[src/rtl/pipe_hazard_ctrl.sv]
// pipe_hazard_ctrl: stall/flush/forward control and data-memory freeze FSM for a 5-stage MIPS pipeline.
// Optional performance counters are built only when HAZARD_PERF_CNT_EN is defined. Revision 1.0.
`default_nettype none

module pipe_hazard_ctrl #(
  parameter int MEM_TIMEOUT = 16,
  parameter int CNT_W       = 32
) (
  input  logic             clk,
  input  logic             reset,
  input  logic [4:0]       id_rs,
  input  logic [4:0]       id_rt,
  input  logic             id_branch,
  input  logic             id_jump,
  input  logic             id_pc_src,
  input  logic [4:0]       ex_rs,
  input  logic [4:0]       ex_rt,
  input  logic [4:0]       ex_reg_wr_addr,
  input  logic             ex_reg_wr_en,
  input  logic             ex_mem_to_reg,
  input  logic [4:0]       mem_reg_wr_addr,
  input  logic             mem_reg_wr_en,
  input  logic             mem_mem_to_reg,
  input  logic [4:0]       wb_reg_wr_addr,
  input  logic             wb_reg_wr_en,
  input  logic             dmem_req,
  input  logic             dmem_ready,
  output logic             stall_if,
  output logic             stall_id,
  output logic             stall_ex,
  output logic             stall_mem,
  output logic             flush_id,
  output logic             flush_ex,
  output logic             flush_wb,
  output logic             forwardA_id,
  output logic             forwardB_id,
  output logic [1:0]       forwardA_ex,
  output logic [1:0]       forwardB_ex,
  output logic             mem_err,
  output logic [CNT_W-1:0] perf_stall_cnt,
  output logic [CNT_W-1:0] perf_flush_cnt
);

  localparam int TMR_W = $clog2(MEM_TIMEOUT);
  localparam logic [TMR_W-1:0] TMR_LAST = TMR_W'(MEM_TIMEOUT - 1);

  typedef enum logic [1:0] {
    S_RUN  = 2'd0,
    S_WAIT = 2'd1,
    S_ERR  = 2'd2
  } state_t;

  state_t           state_q, state_d;
  logic [TMR_W-1:0] timer_q, timer_d;
  logic             mem_err_q, mem_err_d;

  logic freeze;
  logic err_cycle;

  // Register matches: $0 and disabled writers never match.
  logic mem_hit_ex_rs, mem_hit_ex_rt, wb_hit_ex_rs, wb_hit_ex_rt;
  logic mem_hit_id_rs, mem_hit_id_rt, ex_hit_id_rs, ex_hit_id_rt;
  logic lw_stall, br_stall;

  always_comb begin
    mem_hit_ex_rs = mem_reg_wr_en && (mem_reg_wr_addr != 5'd0) && (mem_reg_wr_addr == ex_rs);
    mem_hit_ex_rt = mem_reg_wr_en && (mem_reg_wr_addr != 5'd0) && (mem_reg_wr_addr == ex_rt);
    wb_hit_ex_rs  = wb_reg_wr_en  && (wb_reg_wr_addr  != 5'd0) && (wb_reg_wr_addr  == ex_rs);
    wb_hit_ex_rt  = wb_reg_wr_en  && (wb_reg_wr_addr  != 5'd0) && (wb_reg_wr_addr  == ex_rt);
    mem_hit_id_rs = mem_reg_wr_en && (mem_reg_wr_addr != 5'd0) && (mem_reg_wr_addr == id_rs);
    mem_hit_id_rt = mem_reg_wr_en && (mem_reg_wr_addr != 5'd0) && (mem_reg_wr_addr == id_rt);
    ex_hit_id_rs  = ex_reg_wr_en  && (ex_reg_wr_addr  != 5'd0) && (ex_reg_wr_addr  == id_rs);
    ex_hit_id_rt  = ex_reg_wr_en  && (ex_reg_wr_addr  != 5'd0) && (ex_reg_wr_addr  == id_rt);
  end

  always_comb begin
    forwardA_ex = 2'b00;
    forwardB_ex = 2'b00;
    if (mem_hit_ex_rs)     forwardA_ex = 2'b10;
    else if (wb_hit_ex_rs) forwardA_ex = 2'b01;
    if (mem_hit_ex_rt)     forwardB_ex = 2'b10;
    else if (wb_hit_ex_rt) forwardB_ex = 2'b01;
    forwardA_id = mem_hit_id_rs;
    forwardB_id = mem_hit_id_rt;
  end

  // A branch compares in ID, so it must wait for an EX result and for a load still in MEM.
  always_comb begin
    lw_stall = ex_mem_to_reg && (ex_hit_id_rs || ex_hit_id_rt);
    br_stall = id_branch && ((ex_hit_id_rs || ex_hit_id_rt) ||
                             (mem_mem_to_reg && (mem_hit_id_rs || mem_hit_id_rt)));
  end

  always_ff @(posedge clk or negedge reset) begin
    if (!reset) begin
      state_q   <= S_RUN;
      timer_q   <= '0;
      mem_err_q <= 1'b0;
    end else begin
      state_q   <= state_d;
      timer_q   <= timer_d;
      mem_err_q <= mem_err_d;
    end
  end

  always_comb begin
    state_d   = state_q;
    timer_d   = timer_q;
    mem_err_d = mem_err_q;
    freeze    = 1'b0;
    err_cycle = 1'b0;
    case (state_q)
      S_RUN: begin
        if (dmem_req && !dmem_ready) begin
          freeze  = 1'b1;
          state_d = S_WAIT;
          timer_d = '0;
        end
      end
      S_WAIT: begin
        freeze = 1'b1;
        if (dmem_ready) begin
          state_d = S_RUN;
        end else if (timer_q == TMR_LAST) begin
          state_d = S_ERR;
        end else begin
          timer_d = timer_q + TMR_W'(1);
        end
      end
      S_ERR: begin
        err_cycle = 1'b1;
        mem_err_d = 1'b1;
        state_d   = S_RUN;
      end
      default: begin
        state_d = S_RUN;
      end
    endcase
  end

  // While reset is held every stall and flush is forced low, even if dmem_req is pending.
  always_comb begin
    stall_if  = 1'b0;
    stall_id  = 1'b0;
    stall_ex  = 1'b0;
    stall_mem = 1'b0;
    flush_id  = 1'b0;
    flush_ex  = 1'b0;
    flush_wb  = 1'b0;
    if (reset) begin
      if (freeze) begin
        stall_if  = 1'b1;
        stall_id  = 1'b1;
        stall_ex  = 1'b1;
        stall_mem = 1'b1;
        flush_wb  = 1'b1;
      end else if (lw_stall || br_stall) begin
        stall_if = 1'b1;
        stall_id = 1'b1;
        flush_ex = 1'b1;
      end else if (id_pc_src || id_jump) begin
        flush_id = 1'b1;
      end
      if (err_cycle) begin
        flush_wb = 1'b1;
      end
    end
  end

  assign mem_err = mem_err_q | err_cycle;

`ifdef HAZARD_PERF_CNT_EN
  logic [CNT_W-1:0] perf_stall_cnt_q, perf_stall_cnt_d;
  logic [CNT_W-1:0] perf_flush_cnt_q, perf_flush_cnt_d;

  always_comb begin
    perf_stall_cnt_d = perf_stall_cnt_q;
    perf_flush_cnt_d = perf_flush_cnt_q;
    if (stall_if)             perf_stall_cnt_d = perf_stall_cnt_q + CNT_W'(1);
    if (flush_id || flush_ex) perf_flush_cnt_d = perf_flush_cnt_q + CNT_W'(1);
  end

  always_ff @(posedge clk or negedge reset) begin
    if (!reset) begin
      perf_stall_cnt_q <= '0;
      perf_flush_cnt_q <= '0;
    end else begin
      perf_stall_cnt_q <= perf_stall_cnt_d;
      perf_flush_cnt_q <= perf_flush_cnt_d;
    end
  end

  assign perf_stall_cnt = perf_stall_cnt_q;
  assign perf_flush_cnt = perf_flush_cnt_q;
`else
  assign perf_stall_cnt = '0;
  assign perf_flush_cnt = '0;
`endif

endmodule

`default_nettype wire
[config.mk]
export PLATFORM = asap7
export DESIGN_NAME = pipe_hazard_ctrl
export DESIGN_NICKNAME = d
export VERILOG_FILES = /design/src/rtl/pipe_hazard_ctrl.sv
export SDC_FILE = /design/constraint.sdc
export NUM_CORES = 1
export LEC_CHECK = 0
export ABC_AREA = 0
export BUFFER_PORTS_ARGS = -buffer_cell BUFx2_ASAP7_75t_R
export CORE_MARGIN = 1
export CORE_UTILIZATION = 30
export CORNER = BC
export DETAILED_ROUTE_END_ITERATION = 8
export GPL_ROUTABILITY_DRIVEN = 0
export GPL_TIMING_DRIVEN = 0
export SKIP_CTS_REPAIR_TIMING = 1
export SYNTH_ARGS = -nofsm -noshare
export SYNTH_HDL_FRONTEND = slang
export SYNTH_SLANG_ARGS = --single-unit
[constraint.sdc]
# times in ps, capacitances in fF
create_clock -name clk -period 230 [get_ports clk]
set_input_delay 0 -clock clk [delete_from_list [all_inputs] [get_ports clk]]
set_output_delay 0 -clock clk [all_outputs]
set_load 1 [all_outputs]
## Yosys cells after proc, flatten, opt, wreduce, memory -nomap -nowiden

Cells that the tools add are included.

| word-level totals | value |
|---|---|
| bits of input ports | 47 |
| output and inout bits | 78 |
| register bits | 7 |
| word-level logic and storage cells | 76 |

| cells by class | value |
|---|---|
| reductions and logical operators | 28 |
| muxes and demuxes | 28 |
| eq/ne operators | 15 |
| add/sub/neg operators | 1 |
| bitwise gates (word level) | 1 |

Operators by type and width:

| kind | number |
|---|---|
| equality test 5 bit | 8 |
| 2-to-1 mux 1 bit | 17 |
| logical AND 1 bit | 15 |
| nonzero test 5 bit | 3 |
| 2-to-1 mux 4 bit | 3 |
| 2-to-1 mux 2 bit | 5 |
| one-hot mux 4 bit (2 select lines) | 1 |
| inequality test 2 bit (second input constant) | 3 |
| logical OR 1 bit | 5 |
| adder 4 x 1 -> 4 bit (second input constant) | 1 |
| equality test 4 bit (second input constant) | 1 |
| one-hot mux 2 bit (2 select lines) | 1 |
| AND reduction 4 bit | 1 |
| inequality test 3 bit (second input constant) | 1 |
| equality test 2 x 1 -> 1 bit (second input constant) | 1 |
| equality test 2 bit (second input constant) | 1 |
| logical NOT 2 bit | 1 |
| one-hot mux 1 bit (2 select lines) | 1 |
| AND reduction 2 bit | 1 |
| nonzero test 2 bit | 1 |
| logical NOT 1 bit | 1 |
| bitwise OR 1 bit | 1 |

## Longest topological paths before layout

| logic depth | value |
|---|---|
| depth in word-level cells | 11 |
| mapped depth | 6 |
| depth with buffers taken out | 5 |

## Least setup slack after synthesis

OpenSTA, ideal clock, no wires.

| timing | value |
|---|---|
| path type | reg-to-reg |
| from | register timer_q[1] |
| to | register timer_q[2] |
| clock period less this slack | 170.7 ps |
| cell stages (with the launch flop) | 6 |
| required time | 215.4 ps |
| setup slack | 59.3 ps |
| arrival | 156.1 ps |
| library setup time | 14.6 ps |
| buffers on the path | 0 |
| path through | DFFASRHQNx1 > OR4x1 > AND4x1 > OA211x2 > XNOR2x2 > AND2x2 |

| between the ends | value |
|---|---|
| longest elaborated chain between the ends | 4 |
| elaborated cells between the ends (all ways) | 7 |
| classes of those cells | 1 x add/sub; 2 x eq/ne; 3 x mux; 1 x reduce/logical |

Ends and longest elaborated chain:

| element | line | RTL |
|---|---|---|
| start: declaration | 54 | `logic [TMR_W-1:0] timer_q, timer_d;` |
| start signal: assignment | 101 | `timer_q <= timer_d;` |
| adder 4 x 1 -> 4 bit | 127 | `timer_d = timer_q + TMR_W'(1);` |
| 2-to-1 mux 4 bit | 124 | `end else if (timer_q == TMR_LAST) begin` |
| 2-to-1 mux 4 bit | 122 | `if (dmem_ready) begin` |
| one-hot mux 4 bit (2 select lines) | 112 | `case (state_q)` |

Parallel ways exist; a longest one is shown, timed or not. The select of a mux whose other input is x is not followed.
A chain may end at the register's enable or synchronous reset.

## Worst setup path in the final report

| timing | value |
|---|---|
| from | register state_q[0] |
| to | output port stall_if |

| between the ends | value |
|---|---|
| longest elaborated chain between the ends | 4 |
| elaborated cells between the ends (all ways) | 5 |
| classes of those cells | 1 x eq/ne; 3 x mux; 1 x reduce/logical |

Ends and longest elaborated chain:

| element | line | RTL |
|---|---|---|
| start: declaration | 53 | `state_t state_q, state_d;` |
| start signal: assignment | 100 | `state_q <= state_d;` |
| equality test 2 x 1 -> 1 bit / logical NOT 2 bit (equally long branches) | 112 |  |
| one-hot mux 1 bit (2 select lines) (*) | 112 |  |
| 2-to-1 mux 1 bit (*) | 151 | `if (freeze) begin` |
| 2-to-1 mux 1 bit (*) | 150 | `if (reset) begin` |
| end: declaration | 28 | `output logic stall_if,` |

Mark *: on every way between the ends. The rest lies on a longest branch, timed or not.

==> metrics.yaml <==
synthesis:
  yosys.area.top_type_share_pct: 24.1
  ys_seq_area_share_pct: 12.9
  ys_seq_elements: 7
  synthAdderAreaFrac_pct: 0
  ys_warn_count: 1
  yosys.area_share.simple_pct: 20.3
  synth.area.top_cells: "BUFx2 24%, XNOR2x2 23%, DFFASRHQNx1 13%, XOR2x2 7.8%, OA21x2 3.0%"
  yosys.cell_count.top_type: "BUFx2"
  ys_types: 29
  synth_common_cells: "68 x BUFx2, 29 x XNOR2x2, 10 x XOR2x2"
  synth_ff_type: "DFFASRHQNx1"
  yosysTopAreaCell: "BUFx2"
  synthCells: 180
  async_flop_share_pct: 100
  synth_xor_area_share_pct: 32.1
  syn_area_um2: 20.6
  avgSynthCellArea_um2: 0.114
  synth_compound_area_share_pct: 7.87
  synth_comb_area_leader: "XOR/XNOR gates"
pwr:
  p_total_w: 0.000290
  p_leak_nw: 19.2
  peakVddDrop_mv: 1.97
  p_per_area_nw_per_um2: 9520
die:
  die_height_um: 10.3
  die_area_um2: 106
  initial_utilization_pct: 30.9
  core_area_um2: 66.5
  die_w_um: 10.3
  row_count: 30
  ios: 125
finish:
  layout.nets: 365
  antenna_cells: 0
  drive_above_1_share_pct: 61.5
  syn_to_final_growth_pct: 48.1
clocking:
  cts_root_buffer: "BUFx2"
  cts_buffers: 3
  clk_latency_ps: 28
  cts_tree: "done"
  cts.htree.levels: 1
  path_clk_slew_ps: 13
  clock_sinks: 7
  cts_buffer_depth: 2
route:
  ant_nets: 0
  firstDrtPassIters: 3
  drt_iter0_drc: 31
  viasPerCell: 4.63
  wl_um: 481
  wl_per_cell_um: 1.28
  m3_length_um: 207
  via_count: 1744
  routedLengthm2_um: 171
  wl_m4_um: 43
  drc: 0
run:
  cap_violations: 0
grt:
  track_usage_pct: 5.48
  grt_max_degree: 13
  first_global_vias: 1708
  grt_overflow: 0
  grt_pass1_wl_um: 763
worst_setup_path:
  endpoint_kind: "output port"
  startpoint: "state_q[0]$_DFFE_PN0P_"
  r2r_start: "timer_q[1]$_DFFE_PN0P_"
  worst-path-max-fanout: 4
  arrival_ps: 181
  crit_type: "reg -> out"
  r2r_slack_ps: 50
  start_kind: "register"
  cp_data_required_time_ps: 230
timing:
  skew_ps: 2.08
  min_period_over_period_pct: 78.5
  setup_viol: 0
  rsz0062_at_grt: "no"
  finalMaxSlewViolations: 0
  worstMarginPinSlew_ps: 37.7
  fin_crit_ps: 181
  hold_viol_final: 0
  relSlewSlack_pct: 88.2
  fin_setup_tns_ps: 0
  clock.fmax_mhz: 5540
place:
  dp_hpwl_um: 441
  portBuffers: 60
status:
  outcome: "finished clean"
worst_hold_path:
  hp-class: "in -> reg"
  hold_start: "dmem_ready"
## path summary, 6_finish.rpt
path                                           to  depth (start not counted)
max in group asynchronous   mem_err_q$_DFFE_PN0P_                          4
max                                      stall_if                          6
min reg2reg                 mem_err_q$_DFFE_PN0P_                          1
min                        timer_q[0]$_DFFE_PN0P_                          4
max reg2reg                timer_q[2]$_DFFE_PN0P_                          5
min in group asynchronous  timer_q[0]$_DFFE_PN0P_                          4
## sequential cells by signal (all words and copies together), names as in the netlist
name	cells
state_q	2
timer_q	4
mem_err_q	1
## power breakdown
group          total [W]  internal, W  switching [W]
logic           0.000165     0.000101      0.0000635
clock network  0.0000653    0.0000464      0.0000189
registers      0.0000600    0.0000483      0.0000117
## layout by cell type, fill, tap and decap left out, types with 2 or more instances in the layout
cell and instances:
AND3x1 4, XOR2x2 10, AO21x1 2, OR4x1 4, OA21x2 6, TIELOx1 64
AND5x1 2, BUFx2 135, NAND2x1 6, AND5x2 2, OR3x1 2, NOR2x1 4
OAI21x1 3, OR5x1 3, DFFASRHQNx1 7, XNOR2x1 2, INVx1 6, AND2x2 5
AND4x1 4, XNOR2x2 29, OA211x2 2, TIEHIx1 7
## critical path: stages (launching register included)
cell and delay, ps:
DFFASRHQNx1 48, INVx1 19, AO21x1 24, AND2x2 18, OA21x2 17, BUFx2 13
BUFx2 13
## layer usage
metal  track usage, %  vias up  part of all wire, %
M6                  0        0                    0
M5               3.54        0                   12
M3               10.3      149                   43
M7                  0        -                    0
M2               10.6      791                   36
M1                  -      724                    -
M4               2.54       80                  8.9
## cell type report
class | instances | area, um^2
Inverter | 6 | 0.262
Buffer | 70 | 5.16
Tap cell | 60 | 1.75
Multi-Input combinational cell | 95 | 12.4
Tie cell | 71 | 3.11
Sequential cell | 7 | 2.65
Clock buffer | 4 | 0.452
Timing Repair Buffer | 64 | 4.67
Fill cell | 378 | 36.0
## cell families after synthesis
group                  count (synthesis)
flip-flops                             7
AND/OR/NAND/NOR                       39
other                                  2
AO/OA/AOI/OAI                         15
XOR/XNOR                              41
buffers and inverters                 76
## per-stage QoR
step,hold WS [ps],instance area (um^2),setup WS [ps],util (%),instances
3_3_place_gp,4.69,29.7,53.3,44.7,369
5_1_grt,7.29,30.4,42.1,45.8,377
4_1_cts,-28.4,30.2,48.9,45.4,373
6_report,6.34,30.4,49.5,45.8,377
2_1_floorplan,-16.9,23.6,59.3,-,249
3_5_place_dp,4.77,29.7,52.6,44.7,369
Note: power is estimated with default switching activity, not from simulation.
